### config.mk
export PLATFORM = asap7
export DESIGN_NAME = mem_stage_lsu
export DESIGN_NICKNAME = d
export VERILOG_FILES = /design/src/rtl/mem_stage_lsu_pkg.sv /design/src/rtl/mem_stage_lsu_align.sv /design/src/rtl/mem_stage_lsu.sv
export SDC_FILE = /design/constraint.sdc
export NUM_CORES = 1
export LEC_CHECK = 0
export BUFFER_PORTS_ARGS = -buffer_cell BUFx2_ASAP7_75t_R
export CORE_ASPECT_RATIO = 1.4
export CORE_MARGIN = 0.75
export CORE_UTILIZATION = 58
export CORNER = WC
export CTS_BUF_LIST = BUFx4_ASAP7_75t_R BUFx8_ASAP7_75t_R
export DETAILED_ROUTE_END_ITERATION = 6
export PLACE_DENSITY = 0.89
export RECOVER_POWER = 50
export SYNTH_ARGS = -nofsm -noshare
export SYNTH_HDL_FRONTEND = slang
export SYNTH_SLANG_ARGS = --single-unit
export TNS_END_PERCENT = 20
### constraint.sdc
# times in ps, capacitances in fF
create_clock -name clk -period 860 [get_ports clk]
set_input_delay 129 -clock clk [delete_from_list [all_inputs] [get_ports clk]]
set_output_delay 129 -clock clk [all_outputs]
set_load 1 [all_outputs]
### src/rtl/mem_stage_lsu_pkg.sv
// rtl/mem_stage_lsu_pkg.sv - shared types and constants for the memory-stage LSU
package mem_stage_lsu_pkg;

  localparam int LSU_DATA_WIDTH = 32;
  localparam int LSU_ADDR_WIDTH = 32;
  localparam int LSU_REG_ADDR_W = 5;

  localparam logic [2:0] F3_B  = 3'b000;
  localparam logic [2:0] F3_H  = 3'b001;
  localparam logic [2:0] F3_W  = 3'b010;
  localparam logic [2:0] F3_BU = 3'b100;
  localparam logic [2:0] F3_HU = 3'b101;

  typedef enum logic {
    IDLE = 1'b0,
    REQ  = 1'b1
  } lsu_state_t;

endpackage

### src/rtl/mem_stage_lsu_align.sv
// rtl/mem_stage_lsu_align.sv - store lane formatting, load extraction/extension, misalign check
module lsu_align
  import mem_stage_lsu_pkg::*;
#(
  parameter int DATA_WIDTH = LSU_DATA_WIDTH
) (
  input  logic [1:0]            addr_lo,
  input  logic [2:0]            funct3,
  input  logic [DATA_WIDTH-1:0] store_data,
  input  logic [DATA_WIDTH-1:0] load_data,
  output logic [3:0]            wstrb,
  output logic [DATA_WIDTH-1:0] wdata,
  output logic [DATA_WIDTH-1:0] load_result,
  output logic                  misalign
);

  logic [7:0]  load_byte;
  logic [15:0] load_half;

  assign load_byte = load_data[{addr_lo, 3'b000} +: 8];
  assign load_half = load_data[{addr_lo[1], 4'b0000} +: 16];

  // Unsupported encodings are reported as misaligned so no access is issued.
  always_comb begin
    misalign = 1'b0;
    case (funct3)
      F3_B, F3_BU: misalign = 1'b0;
      F3_H, F3_HU: misalign = addr_lo[0];
      F3_W:        misalign = (addr_lo != 2'b00);
      default:     misalign = 1'b1;
    endcase
  end

  always_comb begin
    wstrb = 4'b0000;
    wdata = '0;
    case (funct3[1:0])
      2'b00: begin
        wstrb = 4'b0001 << addr_lo;
        wdata = {4{store_data[7:0]}};
      end
      2'b01: begin
        wstrb = 4'b0011 << {addr_lo[1], 1'b0};
        wdata = {2{store_data[15:0]}};
      end
      2'b10: begin
        wstrb = 4'b1111;
        wdata = store_data;
      end
      default: begin
        wstrb = 4'b0000;
        wdata = '0;
      end
    endcase
  end

  always_comb begin
    load_result = '0;
    case (funct3)
      F3_B:    load_result = {{(DATA_WIDTH-8){load_byte[7]}}, load_byte};
      F3_H:    load_result = {{(DATA_WIDTH-16){load_half[15]}}, load_half};
      F3_W:    load_result = load_data;
      F3_BU:   load_result = {{(DATA_WIDTH-8){1'b0}}, load_byte};
      F3_HU:   load_result = {{(DATA_WIDTH-16){1'b0}}, load_half};
      default: load_result = '0;
    endcase
  end

endmodule

### src/rtl/mem_stage_lsu.sv
// rtl/mem_stage_lsu.sv - memory-stage load/store unit with MEM/WB pipeline register
module mem_stage_lsu
  import mem_stage_lsu_pkg::*;
#(
  parameter int DATA_WIDTH = LSU_DATA_WIDTH,
  parameter int ADDR_WIDTH = LSU_ADDR_WIDTH,
  parameter int REG_ADDR_W = LSU_REG_ADDR_W
) (
  input  logic                  clk,
  input  logic                  rst_n,
  input  logic                  ex_valid,
  input  logic                  ex_flush,
  input  logic [DATA_WIDTH-1:0] ex_alu_o,
  input  logic [DATA_WIDTH-1:0] ex_wb_data,
  input  logic [DATA_WIDTH-1:0] ex_rs2,
  input  logic [2:0]            ex_funct3,
  input  logic                  ex_mem_read,
  input  logic                  ex_mem_write,
  input  logic                  ex_reg_write,
  input  logic [REG_ADDR_W-1:0] ex_rd,
  output logic                  stall_o,
  output logic                  mem_req,
  output logic                  mem_we,
  output logic [ADDR_WIDTH-1:0] mem_addr,
  output logic [DATA_WIDTH-1:0] mem_wdata,
  output logic [3:0]            mem_wstrb,
  input  logic                  mem_ready,
  input  logic [DATA_WIDTH-1:0] mem_rdata,
  output logic                  wb_valid,
  output logic                  wb_reg_write,
  output logic [REG_ADDR_W-1:0] wb_rd,
  output logic [DATA_WIDTH-1:0] wb_data,
  output logic                  wb_misalign
);

  lsu_state_t            state;
  logic [2:0]            lat_funct3;
  logic [1:0]            lat_addr_lo;
  logic [REG_ADDR_W-1:0] lat_rd;
  logic                  lat_reg_write;

  logic                  accept;
  logic                  is_mem;
  logic                  ex_misalign;
  logic [3:0]            ex_wstrb;
  logic [DATA_WIDTH-1:0] ex_wdata;
  logic [DATA_WIDTH-1:0] ld_result;
  logic [DATA_WIDTH-1:0] unused_ex_load;
  logic [DATA_WIDTH-1:0] unused_ld_wdata;
  logic [3:0]            unused_ld_wstrb;
  logic                  unused_ld_misalign;

  assign accept  = ex_valid & ~ex_flush;
  assign is_mem  = ex_mem_read | ex_mem_write;
  assign stall_o = (state == REQ);

  lsu_align #(.DATA_WIDTH(DATA_WIDTH)) u_align_store (
    .addr_lo     (ex_alu_o[1:0]),
    .funct3      (ex_funct3),
    .store_data  (ex_rs2),
    .load_data   ('0),
    .wstrb       (ex_wstrb),
    .wdata       (ex_wdata),
    .load_result (unused_ex_load),
    .misalign    (ex_misalign)
  );

  lsu_align #(.DATA_WIDTH(DATA_WIDTH)) u_align_load (
    .addr_lo     (lat_addr_lo),
    .funct3      (lat_funct3),
    .store_data  ('0),
    .load_data   (mem_rdata),
    .wstrb       (unused_ld_wstrb),
    .wdata       (unused_ld_wdata),
    .load_result (ld_result),
    .misalign    (unused_ld_misalign)
  );

  always_ff @(posedge clk or negedge rst_n) begin
    if (!rst_n) begin
      state         <= IDLE;
      mem_req       <= 1'b0;
      mem_we        <= 1'b0;
      mem_addr      <= '0;
      mem_wdata     <= '0;
      mem_wstrb     <= 4'b0000;
      lat_funct3    <= 3'b000;
      lat_addr_lo   <= 2'b00;
      lat_rd        <= '0;
      lat_reg_write <= 1'b0;
      wb_valid      <= 1'b0;
      wb_reg_write  <= 1'b0;
      wb_rd         <= '0;
      wb_data       <= '0;
      wb_misalign   <= 1'b0;
    end else begin
      case (state)
        IDLE: begin
          wb_misalign <= 1'b0;
          if (accept && is_mem && ex_misalign) begin
            wb_valid     <= 1'b1;
            wb_misalign  <= 1'b1;
            wb_reg_write <= 1'b0;
            wb_rd        <= ex_rd;
            wb_data      <= '0;
          end else if (accept && is_mem) begin
            // A set write bit wins over read, so read+write is issued as a store.
            state         <= REQ;
            mem_req       <= 1'b1;
            mem_we        <= ex_mem_write;
            mem_addr      <= {ex_alu_o[ADDR_WIDTH-1:2], 2'b00};
            mem_wdata     <= ex_mem_write ? ex_wdata : '0;
            mem_wstrb     <= ex_mem_write ? ex_wstrb : 4'b0000;
            lat_funct3    <= ex_funct3;
            lat_addr_lo   <= ex_alu_o[1:0];
            lat_rd        <= ex_rd;
            lat_reg_write <= ex_reg_write;
            wb_valid      <= 1'b0;
            wb_reg_write  <= 1'b0;
          end else if (accept) begin
            wb_valid     <= 1'b1;
            wb_reg_write <= ex_reg_write;
            wb_rd        <= ex_rd;
            wb_data      <= ex_wb_data;
          end else begin
            wb_valid     <= 1'b0;
            wb_reg_write <= 1'b0;
          end
        end
        REQ: begin
          wb_misalign <= 1'b0;
          if (mem_ready) begin
            state        <= IDLE;
            mem_req      <= 1'b0;
            mem_we       <= 1'b0;
            mem_addr     <= '0;
            mem_wdata    <= '0;
            mem_wstrb    <= 4'b0000;
            wb_valid     <= 1'b1;
            wb_rd        <= lat_rd;
            wb_reg_write <= lat_reg_write & ~mem_we;
            wb_data      <= mem_we ? '0 : ld_result;
          end else begin
            wb_valid     <= 1'b0;
            wb_reg_write <= 1'b0;
          end
        end
        default: state <= IDLE;
      endcase
    end
  end

endmodule

### asap7_excerpts/config.mk
# Excerpt of asap7/config.mk
# A value set with ?= is a default, which the design's own settings replace.
export DONT_USE_CELLS          = *x1p*_ASAP7* *xp*_ASAP7*
export DONT_USE_CELLS          += SDF* ICG*
export PLACE_DENSITY ?= 0.60
export MIN_ROUTING_LAYER       ?= M2
export MIN_CLK_ROUTING_LAYER   ?= M4
export MAX_ROUTING_LAYER       ?= M7
### asap7_excerpts/tech.lef
# Excerpt of asap7/lef/asap7_tech_1x_201209.lef
LAYER M1
  TYPE ROUTING ;
  DIRECTION VERTICAL ;
  PITCH 0.036 ;
  WIDTH 0.018 ;
END M1
LAYER M2
  TYPE ROUTING ;
  DIRECTION HORIZONTAL ;
  WIDTH 0.018 ;
  PITCH 0.045 0.036 ;
END M2
LAYER M3
  TYPE ROUTING ;
  DIRECTION VERTICAL ;
  PITCH 0.036 ;
  WIDTH 0.018 ;
END M3
LAYER M4
  TYPE ROUTING ;
  DIRECTION HORIZONTAL ;
  PITCH 0.048 ;
  WIDTH 0.024 ;
END M4
LAYER M5
  TYPE ROUTING ;
  DIRECTION VERTICAL ;
  PITCH 0.048 ;
  WIDTH 0.024 ;
END M5
LAYER M6
  TYPE ROUTING ;
  DIRECTION HORIZONTAL ;
  PITCH 0.064 ;
  WIDTH 0.032 ;
END M6
LAYER M7
  TYPE ROUTING ;
  DIRECTION VERTICAL ;
  PITCH 0.064 ;
  WIDTH 0.032 ;
  TYPE ROUTING ;
  DIRECTION VERTICAL ;
END M7
# Excerpt of asap7/lef/asap7sc7p5t_28_R_1x_220121a.lef
SITE asap7sc7p5t
  CLASS CORE ;
  SIZE 0.054 BY 0.270 ;
END asap7sc7p5t
### asap7_excerpts/setRC.tcl
# Excerpt of asap7/setRC.tcl
# Resistance in kohm and capacitance in fF, per um of wire. Final timing uses extracted values instead.
set_layer_rc -layer M2 -resistance 4.62311E-02 -capacitance 1.84542E-01
set_layer_rc -layer M3 -resistance 3.63251E-02 -capacitance 1.53955E-01
set_layer_rc -layer M4 -resistance 2.03083E-02 -capacitance 1.89434E-01
set_layer_rc -layer M5 -resistance 1.93005E-02 -capacitance 1.71593E-01
set_layer_rc -layer M6 -resistance 1.18619E-02 -capacitance 1.76146E-01
set_layer_rc -layer M7 -resistance 1.25311E-02 -capacitance 1.47030E-01
set_wire_rc -signal -resistance 3.23151E-02 -capacitance 1.73323E-01
set_wire_rc -clock -resistance 5.13971E-02 -capacitance 1.44549E-01
### asap7_excerpts/cells.lib
/* Parts of the Liberty data used for synthesis and timing (excerpt, values as in the source).
   Cells: for some kinds of gate, the type with the most instances after synthesis (run 1). It also
   covers part of the worst setup path after synthesis (run 1). Delay tables are given for some arcs
   of that path, cut to the rows and columns near its slews and loads. Where several tables fit an
   arc's edges, the slowest sets its delay; tables that set no delay on this path are left out.
   Further tables are examples, with their first few index points only. All files have the units and
   conditions of the first. Everything else is left out. */
/* asap7/lib/NLDM/asap7sc7p5t_AO_RVT_SS_nldm_211120.lib.gz */
library (asap7sc7p5t_AO_RVT_SS_nldm_211120) {
  delay_model : table_lookup;
  capacitive_load_unit (1,ff);
  leakage_power_unit : "1pW";
  time_unit : "1ps";
  voltage_unit : "1V";
  nom_temperature : 100;
  nom_voltage : 0.63;
  operating_conditions (PVT_0P63V_100C) {
    process : 1;
    temperature : 100;
    voltage : 0.63;
  }
  lu_table_template (delay_template_7x7_x1) {
    variable_1 : input_net_transition;
    variable_2 : total_output_net_capacitance;
  }
  cell (AO21x1_ASAP7_75t_R) {
    area : 0.08748;
    leakage_power () {
      value : 1595.57;
    }
    pin (Y) {
      direction : output;
      function : "(A1 * A2) + (B)";
    }
    pin (A1) {
      direction : input;
      capacitance : 0.514506;
      rise_capacitance : 0.514506;
      fall_capacitance : 0.50706;
    }
    pin (A2) {
      direction : input;
      capacitance : 0.528252;
      rise_capacitance : 0.528014;
      fall_capacitance : 0.528252;
    }
    pin (B) {
      direction : input;
      capacitance : 0.529141;
      rise_capacitance : 0.525341;
      fall_capacitance : 0.529141;
    }
  }
  cell (AO22x1_ASAP7_75t_R) {
    area : 0.13122;
    pin (Y) {
      direction : output;
      function : "(A1 * A2) + (B1 * B2)";
      timing () {
        related_pin : "B2";
        timing_sense : positive_unate;
        timing_type : combinational;
        when : "(!A1 * A2 * B1)";
        cell_rise (delay_template_7x7_x1) {
          index_1 ("10, 20, 40, 80");
          index_2 ("0.72, 1.44");
          values ( \
            "31.2713, 36.9516", \
            "34.4405, 40.0802", \
            "40.7423, 46.3818", \
            "50.1679, 56.0245" \
          );
        }
      }
    }
    pin (A1) {
      direction : input;
      capacitance : 0.347415;
      rise_capacitance : 0.347415;
      fall_capacitance : 0.346017;
    }
    pin (A2) {
      direction : input;
      capacitance : 0.380679;
      rise_capacitance : 0.378304;
      fall_capacitance : 0.380679;
    }
    pin (B1) {
      direction : input;
      capacitance : 0.36981;
      rise_capacitance : 0.36981;
      fall_capacitance : 0.365026;
    }
    pin (B2) {
      direction : input;
      capacitance : 0.395381;
      rise_capacitance : 0.395381;
      fall_capacitance : 0.395198;
    }
  }
}
/* asap7/lib/NLDM/asap7sc7p5t_INVBUF_RVT_SS_nldm_220122.lib.gz */
library (asap7sc7p5t_INVBUF_RVT_SS_nldm_211120) {
  lu_table_template (delay_template_7x7_x1) {
    variable_1 : input_net_transition;
    variable_2 : total_output_net_capacitance;
  }
  cell (BUFx2_ASAP7_75t_R) {
    area : 0.0729;
    leakage_power () {
      value : 1885.9;
    }
    pin (Y) {
      direction : output;
      function : "A";
      timing () {
        related_pin : "A";
        timing_sense : positive_unate;
        timing_type : combinational;
        cell_rise (delay_template_7x7_x1) {
          index_1 ("20, 40");
          index_2 ("2.88, 5.76");
          values ( \
            "35.1704, 44.8399", \
            "41.9959, 51.6744" \
          );
        }
      }
    }
    pin (A) {
      direction : input;
      capacitance : 0.5065;
      rise_capacitance : 0.5065;
      fall_capacitance : 0.506375;
    }
  }
  cell (BUFx6f_ASAP7_75t_R) {
    area : 0.1458;
    pin (Y) {
      direction : output;
      function : "A";
      timing () {
        related_pin : "A";
        timing_sense : positive_unate;
        timing_type : combinational;
        cell_rise (delay_template_7x7_x1) {
          index_1 ("10, 20, 40");
          index_2 ("2.88, 5.76, 11.52");
          values ( \
            "22.4354, 26.2877, 32.9521", \
            "26.0903, 29.8465, 36.5101", \
            "32.6793, 36.4116, 43.1712" \
          );
        }
      }
    }
    pin (A) {
      direction : input;
      capacitance : 1.11924;
      rise_capacitance : 1.11924;
      fall_capacitance : 1.11802;
    }
  }
  cell (INVx1_ASAP7_75t_R) {
    area : 0.04374;
    leakage_power () {
      value : 707.158;
    }
    pin (Y) {
      direction : output;
      function : "!A";
    }
    pin (A) {
      direction : input;
      capacitance : 0.578766;
      rise_capacitance : 0.578766;
      fall_capacitance : 0.578112;
    }
  }
}
/* asap7/lib/NLDM/asap7sc7p5t_OA_RVT_SS_nldm_211120.lib.gz */
library (asap7sc7p5t_OA_RVT_SS_nldm_211120) {
  lu_table_template (delay_template_7x7_x1) {
    variable_1 : input_net_transition;
    variable_2 : total_output_net_capacitance;
  }
  cell (OA211x2_ASAP7_75t_R) {
    area : 0.11664;
    pin (Y) {
      direction : output;
      function : "(A1 * B * C) + (A2 * B * C)";
      timing () {
        related_pin : "A2";
        timing_sense : positive_unate;
        timing_type : combinational;
        cell_rise (delay_template_7x7_x1) {
          index_1 ("5, 10, 20");
          index_2 ("1.44, 2.88, 5.76");
          values ( \
            "37.2844, 43.7591, 54.6589", \
            "38.6386, 45.1171, 56.013", \
            "41.541, 48.0157, 58.9054" \
          );
        }
      }
    }
    pin (A1) {
      direction : input;
      capacitance : 0.452518;
      rise_capacitance : 0.450054;
      fall_capacitance : 0.452518;
    }
    pin (A2) {
      direction : input;
      capacitance : 0.481403;
      rise_capacitance : 0.481403;
      fall_capacitance : 0.480953;
    }
    pin (B) {
      direction : input;
      capacitance : 0.364942;
      rise_capacitance : 0.364942;
      fall_capacitance : 0.359935;
    }
    pin (C) {
      direction : input;
      capacitance : 0.375156;
      rise_capacitance : 0.375156;
      fall_capacitance : 0.368269;
    }
  }
  cell (OA21x2_ASAP7_75t_R) {
    area : 0.10206;
    leakage_power () {
      value : 2495.68;
    }
    pin (Y) {
      direction : output;
      function : "(A1 * B) + (A2 * B)";
      timing () {
        related_pin : "A1";
        timing_sense : positive_unate;
        timing_type : combinational;
        cell_rise (delay_template_7x7_x1) {
          index_1 ("20, 40, 80, 160");
          index_2 ("1.44, 2.88");
          values ( \
            "35.1807, 40.9632", \
            "41.7221, 47.4843", \
            "52.1148, 57.9889", \
            "66.5878, 72.7347" \
          );
        }
      }
    }
    pin (A1) {
      direction : input;
      capacitance : 0.513005;
      rise_capacitance : 0.508331;
      fall_capacitance : 0.513005;
    }
    pin (A2) {
      direction : input;
      capacitance : 0.542924;
      rise_capacitance : 0.542924;
      fall_capacitance : 0.542145;
    }
    pin (B) {
      direction : input;
      capacitance : 0.531608;
      rise_capacitance : 0.531608;
      fall_capacitance : 0.525547;
    }
  }
}
/* asap7/lib/NLDM/asap7sc7p5t_SEQ_RVT_SS_nldm_220123.lib */
library (asap7sc7p5t_SEQ_RVT_SS_nldm_220123) {
  power_lut_template (passive_power_template_7x1) {
    variable_1 : input_transition_time;
  }
  cell (DFFASRHQNx1_ASAP7_75t_R) {
    area : 0.37908;
    leakage_power () {
      value : 4004.39;
    }
    pin (QN) {
      direction : output;
      function : "IQN";
    }
    pin (CLK) {
      direction : input;
      capacitance : 0.433982;
      rise_capacitance : 0.433982;
      fall_capacitance : 0.433396;
      internal_power () {
        when : "(!D * !RESETN * !SETN * !QN)";
        rise_power (passive_power_template_7x1) {
          index_1 ("5, 10, 20");
          values ( \
            "0.212268, 0.210696, 0.208206" \
          );
        }
      }
    }
    pin (D) {
      direction : input;
      capacitance : 0.527811;
      rise_capacitance : 0.527811;
      fall_capacitance : 0.521693;
    }
    pin (RESETN) {
      direction : input;
      capacitance : 0.704025;
      rise_capacitance : 0.704025;
      fall_capacitance : 0.701066;
    }
    pin (SETN) {
      direction : input;
      capacitance : 1.02641;
      rise_capacitance : 1.02641;
      fall_capacitance : 1.0259;
    }
    ff (IQN,IQNN) {
      clear : "!SETN";
      clocked_on : "CLK";
      next_state : "!D";
      preset : "!RESETN";
    }
  }
}
/* asap7/lib/NLDM/asap7sc7p5t_SIMPLE_RVT_SS_nldm_211120.lib.gz */
library (asap7sc7p5t_SIMPLE_RVT_SS_nldm_211120) {
  lu_table_template (delay_template_7x7_x1) {
    variable_1 : input_net_transition;
    variable_2 : total_output_net_capacitance;
  }
  cell (NAND2x1_ASAP7_75t_R) {
    area : 0.08748;
    pin (Y) {
      direction : output;
      function : "(!A) + (!B)";
      timing () {
        related_pin : "A";
        timing_sense : negative_unate;
        timing_type : combinational;
        cell_rise (delay_template_7x7_x1) {
          index_1 ("20, 40");
          index_2 ("2.88, 5.76, 11.52");
          values ( \
            "34.5319, 53.1347, 90.0094", \
            "42.1174, 60.3528, 97.3364" \
          );
        }
      }
    }
    pin (A) {
      direction : input;
      capacitance : 0.924899;
      rise_capacitance : 0.924899;
      fall_capacitance : 0.89242;
    }
    pin (B) {
      direction : input;
      capacitance : 0.924444;
      rise_capacitance : 0.924352;
      fall_capacitance : 0.924444;
    }
  }
  cell (OR4x1_ASAP7_75t_R) {
    area : 0.10206;
    pin (Y) {
      direction : output;
      function : "(A) + (B) + (C) + (D)";
      timing () {
        related_pin : "D";
        timing_sense : positive_unate;
        timing_type : combinational;
        cell_fall (delay_template_7x7_x1) {
          index_1 ("5, 10, 20");
          index_2 ("1.44, 2.88");
          values ( \
            "63.1783, 73.3117", \
            "64.2198, 74.318", \
            "66.0229, 76.118" \
          );
        }
      }
    }
    pin (A) {
      direction : input;
      capacitance : 0.553988;
      rise_capacitance : 0.553988;
      fall_capacitance : 0.55117;
    }
    pin (B) {
      direction : input;
      capacitance : 0.50988;
      rise_capacitance : 0.503481;
      fall_capacitance : 0.50988;
    }
    pin (C) {
      direction : input;
      capacitance : 0.505853;
      rise_capacitance : 0.497947;
      fall_capacitance : 0.505853;
    }
    pin (D) {
      direction : input;
      capacitance : 0.524946;
      rise_capacitance : 0.515291;
      fall_capacitance : 0.524946;
    }
  }
}
Cells and area after synthesis (run 1), for the excerpt's cell types --
Instances and area:
- DFFASRHQNx1 | count 120, area of all instances 45.490 µm²
- INVx1 | count 120, area of all instances 5.249 µm²
- BUFx2 | count 94, area of all instances 6.853 µm²
- AO21x1 | count 93, area of all instances 8.136 µm²
- OA21x2 | count 42, area of all instances 4.287 µm²
- OA211x2 | count 27, area of all instances 3.149 µm²
- AO22x1 | count 22, area of all instances 2.887 µm²
- NAND2x1 | count 18, area of all instances 1.575 µm²
- BUFx6f | count 16, area of all instances 2.333 µm²
- OR4x1 | count 2, area of all instances 0.204 µm²
- other types (19) | count 202, area of all instances 20.820 µm²
- all cells | count 756, area of all instances 100.981 µm²

Worst setup path after synthesis (run 1), arc by arc --
No wires, ideal clock.
Launch: path kind input to register, input arrival 129.0 ps
Arc by arc:
- OR4x1 | pins D -> Y, edges fall -> fall, input transition 0.0 ps, load capacitance 2.36 fF, cell delay 68.6 ps
- NAND2x1 | pins A -> Y, edges fall -> rise, input transition 39.2 ps, load capacitance 3.25 fF, cell delay 44.2 ps
- OA21x2 | pins A1 -> Y, edges rise -> rise, input transition 59.8 ps, load capacitance 2.03 fF, cell delay 49.2 ps
- BUFx2 | pins A -> Y, edges rise -> rise, input transition 24.2 ps, load capacitance 4.43 fF, cell delay 41.8 ps
- AO22x1 | pins B2 -> Y, edges rise -> rise, input transition 37.2 ps, load capacitance 0.48 fF, cell delay 38.0 ps
- OA211x2 | pins A2 -> Y, edges rise -> rise, input transition 17.1 ps, load capacitance 1.12 fF, cell delay 39.2 ps
- BUFx6f | pins A -> Y, edges rise -> rise, input transition 20.5 ps, load capacitance 0.53 fF, cell delay 23.2 ps
End of the path: data arrival time 433.3 ps, data required time 827.6 ps, setup slack 394.3 ps

==> results.yml, run 1 <==
placement:
  hpwl_um: 1800
  io_buffers: 252
  place_congestion: 0.587
sta:
  setup_violations: 0
  fin_setup_tns_ps: 0
  maxSlewViolCount: 123
  fin_crit_ps: 568
  hold_slack_ps: 33.5
  finalCritPeriodShare_pct: 66.0
  worst_pin_slew_ps: 495
  clock.fmax_mhz: 1760
  skew_ps: 6.93
  rsz0062_at_grt: "false"
  slew_headroom_pct: -54.8
  hold_violations: 0
drt:
  drt_first_pass_iters: 4
  wl_um: 2450
  route.detailed.drc: 0
  avgViaCountPerCell: 7.14
  first_iter_violations: 223
  routedWlPerCell_um: 2.10
  final_antenna_net_count: 0
  vias: 8319
worst_setup_path:
  cp_cell_sequence: "INVx1 > OR3x1 > OA21x2 > INVx1 > OA22x2"
  slowest_stage: "INVx1"
  path_buf_inv: 2
  cp.required_ps: 941
  critPathMaxStageDelay_ps: 164
  path_max_fanout: 30
  crit_path_end_kind: "register"
  worst-setup-path-type: "reg -> reg"
  critPathLaunchType: "register"
  worst_ep_arrival_time_ps: 649
  critPathMostFrequentCell: "INVx1"
  critPathTopFamily: "buffers and inverters"
global_routing:
  grt.total_usage_pct: 13.5
  grt_pass1_vias: 7926
  grt_pass1_wl_um: 3810
  globalRoute.totalOverflow: 0
  grt_max_degree: 73
power:
  p_per_area_nw_per_um2: 3360
  seqPwrFrac_pct: 36.9
  combinationalPowerShare_pct: 34.7
  total_power_mw: 0.415
  p_sw_mw: 0.139
  p_sw_share_pct: 33.4
  cell_internal_pwr_mw: 0.275
  p_leak_nw: 1210
  power_frac_clock_pct: 28.3
  ir_drop_mv: 2.04
clock_network:
  h-tree-depth: 4
  hold_buffers: 0
  cts_buffer_depth: 2
  post-cts-setup-buffers: 0
  clock-sinks: 120
  path_clk_slew_ps: 24
  cts_buffers: 17
  cts_tree: "done"
  cts_resized: 0
  cts_root_buf: "BUFx4"
  clk_latency_ps: 113
die:
  die_w_um: 12.7
  die_h_um: 17.1
  floorplan.initialDensity_pct: 59.0
  ios: 255
  num_rows: 57
  core_um2: 171
  die_area_um2: 216
cells_and_area:
  areaGrowthSynthToFinish_pct: 22.2
  final_common_cell: "BUFx2"
  fin_util_pct: 72.1
  nets: 1182
  final_cell_mix: "BUFx2 (256), INVx1 (121), DFFASRHQNx1 (120), TIEHIx1 (120), AO21x1 (93)"
  multi_input_area_um2: 40.6
  drive_gt1_share_pct: 41.6
  fillers: 899
  regArea_um2: 45.5
  antenna_cells: 0
synth:
  syn_inst: 756
  avgSynthCellArea_um2: 0.134
  synth-seq-area-share_pct: 45.0
  ys_ff_latch: 120
  yosysUniqueCellTypes: 29
  syn-cell-area_um2: 101
  yosysWarningCount: 1
run_status:
  status: "finished with violations"
  violations: "max-slew violations"
job:
  cap_violations: 0
worst_hold_path:
  min_path_type: "in -> reg"
[path summary, 6_finish.rpt]
kind / from / to / slack [ps] / cells after the start
setup / recovery: stall_o / wb_data[12] / 292 / 5
hold / removal: mem_ready / stall_o / 33 / 2
setup reg to reg: stall_o / wb_data[12] / 292 / 5
hold reg to reg: mem_addr[13] / mem_addr[13] / 99 / 2
max in group asynchronous: rst_n / mem_addr[2] / 404 / 2
min in group asynchronous: rst_n / wb_data[31] / 131 / 1
[cell families (layout without fill, tap and decap cells)]
family                 count (synthesis)  in the layout  share of synthesized area [%]
AO/OA/AOI/OAI                        268            268                           28.6
buffers and inverters                234            409                           14.6
flip-flops                           120            120                           45.0
other                                  2            122                         0.0866
AND/OR/NAND/NOR                      132            132                           11.7
[layout make-up]
type                    count  share of cell area [%]
well taps                 114                    2.69
inverters                 121                    4.29
repair buffers            256                    15.1
multi-input cells         400                    32.9
clock buffers              19                    2.58
tie cells                 122                    4.32
clock inverters            13                    1.28
flip-flops and latches    120                    36.9
[Yosys cell counts]
cell / number / area [um2]
OR4x2: 1 / 0.117
OR2x2: 22 / 1.92
OA21x2: 42 / 4.29
NOR2x1: 13 / 1.14
OR3x1: 4 / 0.350
BUFx6f: 16 / 2.33
TIELOx1: 1 / 0.0437
AO222x2: 2 / 0.350
AND2x4: 1 / 0.146
AO22x1: 22 / 2.89
BUFx3: 3 / 0.262
AO21x1: 93 / 8.14
BUFx2: 94 / 6.85
AO221x1: 2 / 0.292
OA22x2: 14 / 2.04
AND4x1: 5 / 0.510
DFFASRHQNx1: 120 / 45.5
NAND2x2: 1 / 0.146
AND3x1: 25 / 2.19
NAND2x1: 18 / 1.57
OAI21x1: 2 / 0.233
AOI21x1: 1 / 0.117
TIEHIx1: 1 / 0.0437
OR4x1: 2 / 0.204
INVx1: 120 / 5.25
INVx3: 1 / 0.0729
AND2x2: 40 / 3.50
AO32x1: 63 / 7.35
OA211x2: 27 / 3.15
[layer usage]
layer  global-route usage, %  routed length, um
M2                      25.7                683
M3                      29.2               1270
M4                      5.74                350
M5                      5.73                142
M6                         0                  0
M7                         0                  0
[power groups by stage]
stage / clock network, mW / logic (mW) / registers, mW
finish: 0.118 / 0.144 / 0.153
global route: 0.122 / 0.152 / 0.155
CTS: 0.118 / 0.144 / 0.153
detailed placement: 0 / 0.143 / 0.155
global placement: 0 / 0.142 / 0.155
floorplan: 0 / 0.117 / 0.152
[worst reg2reg max path, stage by stage (launching register included)]
cell and delay [ps]:
DFFASRHQNx1 89, INVx1 39, OR3x1 59, OA21x2 104
INVx1 168, OA22x2 78
[flip-flops by register name (all words and copies together) (netlist names), 2 cells and up]
register / flops
mem_wdata: 32
lat_rd: 5
lat_funct3: 3
mem_addr: 30
wb_data: 32
lat_addr_lo: 2
wb_rd: 5
mem_wstrb: 4
[through the flow]
step	setup WS, ps	std cells	instance area (um2)
finish	292	1165	123
global route	268	1165	123
CTS	297	1165	124
detailed placement	210	1133	119
global placement	217	1133	119
floorplan	394	876	106
(Power assumes the default switching activity.)
==> run 2: changes to the inputs <==
- ABC_AREA: not set -> 1
- CORE_UTILIZATION: 58 -> 50
- PLACE_DENSITY: 0.89 -> 0.81
- clock period: 860 -> 510 ps (I/O delays scaled with it)
==> run 2 against run 1 <==
Compared with the run above:
- the flow still finishes with violations (max-slew violations)
- routed wire length rose by 11%
- non-clock buffer count rose by 73
- clock skew fell by 0.36 ps
- via count rose by 11%
- critical endpoint is now wb_data[18]
- largest power group is now combinational logic
==> results.yml, run 2 <==
run_status:
  status: "finished with violations"
  violations: "max-slew violations"
job:
  cap_violations: 0
synth:
  synth_largest_area_cell: "DFFASRHQNx1"
  ys.flop_type: "DFFASRHQNx1"
  avgSynthCellArea_um2: 0.129
  synth_compound_area_share_pct: 26.9
  synthTopCellsByArea: "DFFASRHQNx1 (40%), AOI21x1 (9.5%), NAND2x1 (7.5%)"
  yosys.area_share.adder_pct: 0
  syn-cell-area_um2: 115
  yosysWarningCount: 1
  synth_comb_area_leader: "compound AO/OA/AOI/OAI gates"
  yosys.area_share.simple_pct: 22.3
  syn_inst: 894
  synth_common_cells: "INVx1 (188), DFFASRHQNx1 (120), NAND2x1 (98)"
  yosysUniqueCellTypes: 27
  async_flop_share_pct: 100
  synthXorXnorAreaFrac_pct: 0
  ys_ff_latch: 120
  synth_top_area_share_pct: 39.5
  synth-seq-area-share_pct: 39.5
  synth_most_common_cell: "INVx1"
worst_setup_path:
  rr_endpoint: "wb_data[18]"
  crit_path_start: "stall_o"
  critPathLaunchType: "register"
  timing.rr.start: "stall_o"
  worstSetupEndpoint: "wb_data[18]"
  critPathMaxStageDelay_ps: 123
  cp.required_ps: 589
  worstRegToRegCells: 5
  worst_ep_arrival_time_ps: 545
  regToRegSetupSlack_ps: 44
  slowest_stage: "DFFASRHQNx1"
  cp_cell_sequence: "BUFx6f > NOR2x1 > BUFx5 > NOR3x1 > AOI21x1"
  crit_path_end_kind: "register"
  worst-setup-path-type: "reg -> reg"
  path_max_fanout: 39
power:
  seqPwrFrac_pct: 34.6
  ir_drop_mv: 2.19
  p_leak_nw: 1430
  p_sw_share_pct: 36.4
  p_sw_mw: 0.294
  p_per_area_nw_per_um2: 5420
  power_frac_clock_pct: 25.0
  cell_internal_pwr_mw: 0.511
  combinationalPowerShare_pct: 40.4
clock_network:
  path_clk_slew_ps: 22
  cts_buffers: 17
  cts_buffer_depth: 2
  cts_root_buf: "BUFx4"
  clock-sinks: 120
  h-tree-depth: 4
  post-cts-setup-buffers: 0
  clk_latency_ps: 114
  cts_tree: "done"
cells_and_area:
  drive_gt1_share_pct: 29.8
  areaGrowthSynthToFinish_pct: 29.3
  nets: 1449
  final_common_cell: "BUFx2"
  final_cell_mix: "BUFx2 (312), INVx1 (188), DFFASRHQNx1 (120), TIEHIx1 (120), NAND2x1 (98)"
  top_regs: "mem_wdata: 32 flops, wb_data: 32 flops, mem_addr: 30 flops"
  antenna_cells: 0
  fillers: 1219
  final_cells: 1446
die:
  floorplan.initialDensity_pct: 50.5
  core_um2: 228
  num_rows: 66
  die_h_um: 19.4
  die_area_um2: 279
  ios: 255
  die_w_um: 14.3
sta:
  clock.fmax_mhz: 2150
  worst_pin_slew_ps: 384
  rsz0062_at_grt: "false"
  hold_violations: 0
  fin_setup_tns_ps: 0
  setup_violations: 0
  finalCritPeriodShare_pct: 91.3
  skew_ps: 6.57
  fin_crit_ps: 466
  maxSlewViolCount: 57
  slew_headroom_pct: -20.0
global_routing:
  grt.total_usage_pct: 12.2
  globalRoute.totalOverflow: 0
  grt_max_degree: 57
  grt_pass1_vias: 9239
  grt_pass1_wl_um: 4390
drt:
  m2_length_um: 830
  avgViaCountPerCell: 6.40
  final_antenna_net_count: 0
  route.m3.wl_um: 1500
  wl_um: 2710
  m4_length_um: 252
  drt_first_pass_iters: 4
  routedWlPerCell_um: 1.87
  first_iter_violations: 153
  top_layer_used: "M5"
  route.detailed.drc: 0
  vias: 9253
placement:
  placed_cells: 1369
  hpwl_um: 2090
  place_congestion: 0.585
  io_buffers: 252
worst_hold_path:
  min_path_type: "in -> reg"
==> run 2: cell count changes in the layout (fill, tap and decap cells not counted), sizes merged, moves of 62 or more <==
cell	delta
AOI21	+93
NAND2	+80
BUF	+79
NOR2	+71
INV	+64
OAI21	+64
AO21	-63
AO32	-62
==> run 2: area by class of cell <==
class | instances | area, um2 | area share (%)
Clock buffer | 25 | 4.16 | 2.79
Clock inverter | 3 | 0.190 | 0.127
Inverter | 193 | 8.56 | 5.75
Multi-Input combinational cell | 522 | 56.5 | 38.0
Sequential cell | 120 | 45.5 | 30.6
Tap cell | 132 | 3.85 | 2.59
Tie cell | 122 | 5.34 | 3.59
Timing Repair Buffer | 329 | 24.7 | 16.6
==> run 2: critical path, delay by kind of cell (launching register included) <==
kind / cells / cell delay, ps
flip-flops: 1 / 123
buffers and inverters: 2 / 150
AO/OA/AOI/OAI: 1 / 25
AND/OR/NAND/NOR: 2 / 103
==> run 2: cells by family (layout without fill, tap and decap cells) <==
group	Yosys count	after routing
and+or+nand+nor	263	263
other	2	122
buffers and inverters	250	550
AOI/OAI and AO/OA	259	259
DFF	120	120
==> run 2: what timing repair did <==
action / in CTS / in global routing
hold buffers: 49 / 0
resized for setup: 0 / 0
endpoints found under the hold margin: 98 / 0
==> run 2: worst min-delay path by stage <==
stage,slack [ps],startpoint,cells past startpoint,endpoint
2_1_floorplan,48,rst_n,0,lat_addr_lo[0]
3_3_place_gp,81,mem_wdata[23],1,mem_wdata[23]
3_5_place_dp,82,mem_wdata[22],1,mem_wdata[22]
4_1_cts,8,rst_n,2,mem_addr[8]
5_1_grt,5,ex_alu_o[20],4,mem_addr[20]
6_report,14,ex_alu_o[13],4,mem_addr[13]
==> run 2: stage by stage <==
| step | power [mW] | area [um2] | worst slack (ps) | hold WS (ps) | util (%) |
|---|---|---|---|---|---|
| floorplan | 0.504 | 120 | 57.7 | 48.3 | - |
| global placement | 0.600 | 141 | 60.4 | 81.2 | 61.9 |
| detailed placement | 0.603 | 141 | 49.6 | 81.6 | 61.9 |
| CTS | 0.810 | 149 | 46.5 | 7.56 | 65.3 |
| global route | 0.837 | 149 | 31.0 | 4.78 | 65.3 |
| finish | 0.806 | 149 | 44.4 | 13.7 | 65.3 |
==> run 2: metal layers <==
metal | vias up | track usage (%)
M6 | 0 | 0
M4 | 161 | 3.13
M5 | 0 | 4.44
M3 | 631 | 27.7
M7 | - | 0
M1 | 3520 | -
M2 | 4941 | 23.7
==> run 2: power by group through the flow <==
stage | registers [mW] | clock network, mW | logic (mW)
after floorplan | 0.279 | 0 | 0.225
after global placement | 0.282 | 0 | 0.318
after detailed placement | 0.282 | 0 | 0.320
after CTS | 0.279 | 0.204 | 0.327
after global routing | 0.282 | 0.211 | 0.345
final | 0.279 | 0.202 | 0.326
==> run 3: changes to the inputs <==
- PLACE_DENSITY: 0.81 -> 0.83
==> run 3 against run 2 <==
Compared with the run above:
- the flow still finishes with violations (max-slew violations)
- final area increased by 0.35%
- die area unchanged
- first-iteration DRC count increased by 0.65%
- worst hold slack got worse by 1.4 ps
- sequential power about the same
- highest routed layer unchanged
==> results.yml, run 3 (synthesis results as in run 2) <==
run_status:
  status: "finished with violations"
  violations: "max-slew violations"
drt:
  route.m3.wl_um: 1550
  route.detailed.drc: 0
  vias: 9306
  first_iter_violations: 154
  m2_length_um: 830
  wl_um: 2790
  routedWlPerCell_um: 1.92
  avgViaCountPerCell: 6.40
  m4_length_um: 282
  drt_first_pass_iters: 4
  final_antenna_net_count: 0
worst_setup_path:
  worstRegToRegCells: 8
  path_max_fanout: 15
  worst-setup-path-type: "reg -> reg"
  rr_endpoint: "wb_data[23]"
  regToRegSetupSlack_ps: 33
  critPathLaunchType: "register"
  timing.rr.start: "lat_funct3[0]"
  crit_path_end_kind: "register"
  worst_ep_arrival_time_ps: 558
  cp.required_ps: 591
cells_and_area:
  antenna_cells: 0
  fin_util_pct: 65.5
  nets: 1453
  final_cells: 1454
  design_area_um2: 149
  areaGrowthSynthToFinish_pct: 29.8
  final_common_cell: "BUFx2"
  drive_gt1_share_pct: 30.2
  final_cell_mix: "BUFx2 (317), INVx1 (188), DFFASRHQNx1 (120), TIEHIx1 (120), NAND2x1 (98)"
  top_regs: "mem_wdata: 32 flops, wb_data: 32 flops, mem_addr: 30 flops"
clock_network:
  cts_buffer_depth: 2
  cts_buffers: 17
  clock-sinks: 120
  cts_root_buf: "BUFx4"
  cts_tree: "done"
  h-tree-depth: 4
  clk_latency_ps: 116
  path_clk_slew_ps: 23
  cts_resized: 0
global_routing:
  grt.total_usage_pct: 12.6
  globalRoute.totalOverflow: 0
  busiest_layer: "M3"
  grtUsagem2_pct: 23.5
  grt_use_m4_pct: 4.26
  grt_pass1_wl_um: 4510
  grt.m3_usage_pct: 28.8
  grt_max_degree: 69
  grt_pass1_vias: 9249
worst_hold_path:
  hold-path-endpoint: "mem_addr[16]"
  whs_path_depth: 4
  min_path_type: "in -> reg"
  min_from: "ex_alu_o[16]"
placement:
  placed_cells: 1373
  hpwl_um: 2140
  io_buffers: 252
  place_area_um2: 141
  place_congestion: 0.588
die:
  core_um2: 228
  die_area_um2: 279
  die_h_um: 19.4
  num_rows: 66
  ios: 255
  floorplan.initialDensity_pct: 50.5
  die_w_um: 14.3
sta:
  finalCritPeriodShare_pct: 93.5
  hold_slack_ps: 12.3
  setup_violations: 0
  worst_pin_slew_ps: 488
  slew_headroom_pct: -52.6
  fin_crit_ps: 477
  skew_ps: 7.19
  clock.fmax_mhz: 2100
  rsz0062_at_grt: "false"
  hold_violations: 0
  maxSlewViolCount: 69
  fin_setup_tns_ps: 0
power:
  ir_drop_mv: 1.95
  p_per_area_nw_per_um2: 5440
  p_leak_nw: 1450
job:
  cap_violations: 0
-- run 3: stage by stage --
stage               power, mW  setup WS [ps]
finish                  0.812           33.4
global route            0.842           18.4
CTS                     0.815           40.9
detailed placement      0.606           45.1
global placement        0.602           57.5
floorplan               0.504           57.7
-- run 3: final cells by class --
type | instances | area [um2]
inverters | 193 | 8.56
multi-input cells | 522 | 56.5
clock inverters | 8 | 0.525
tie cells | 122 | 5.34
well taps | 132 | 3.85
flip-flops and latches | 120 | 45.5
clock buffers | 24 | 3.98
fillers | 1199 | 78.7
repair buffers | 333 | 25.1
-- run 3: timing repair --
item / in CTS / in global routing
hold buffers: 49 / 0
hold endpoints to repair: 53 / 0
setup buffers: 0 / 0
-- run 3: how the worst max path moves through the flow --
stage	startpoint	end	slack, ps	cells after the start
2_1_floorplan	lat_funct3[0]	wb_data[20]	58	8
3_3_place_gp	lat_funct3[0]	wb_data[21]	58	8
3_5_place_dp	lat_funct3[0]	wb_data[23]	45	8
4_1_cts	lat_funct3[0]	wb_data[23]	41	8
5_1_grt	stall_o	wb_rd[2]	18	6
6_report	lat_funct3[0]	wb_data[23]	33	8
-- run 3: where the power goes --
part / leakage [nW] / internal [mW] / switching, mW / total [mW]
clock: 81.3 / 0.121 / 0.0837 / 0.204
sequential: 271 / 0.250 / 0.0293 / 0.280
combinational: 1090 / 0.138 / 0.189 / 0.328
-- run 3: worst max-delay path, cell delays in order, from the launching register on --
cell	delay (ps)
DFFASRHQNx1	122
INVx1	38
NAND2x1	49
AOI21x1	40
NAND2x1	29
NAND2x1	25
BUFx2	74
OAI21x1	34
AOI21x1	21
-- run 3: layer usage --
layer  share of wire [%]  up-vias
M1                     -     3532
M2                    30     4990
M3                    55      622
M4                    10      162
M5                   4.6        0
M6                     0        0
M7                     0        -
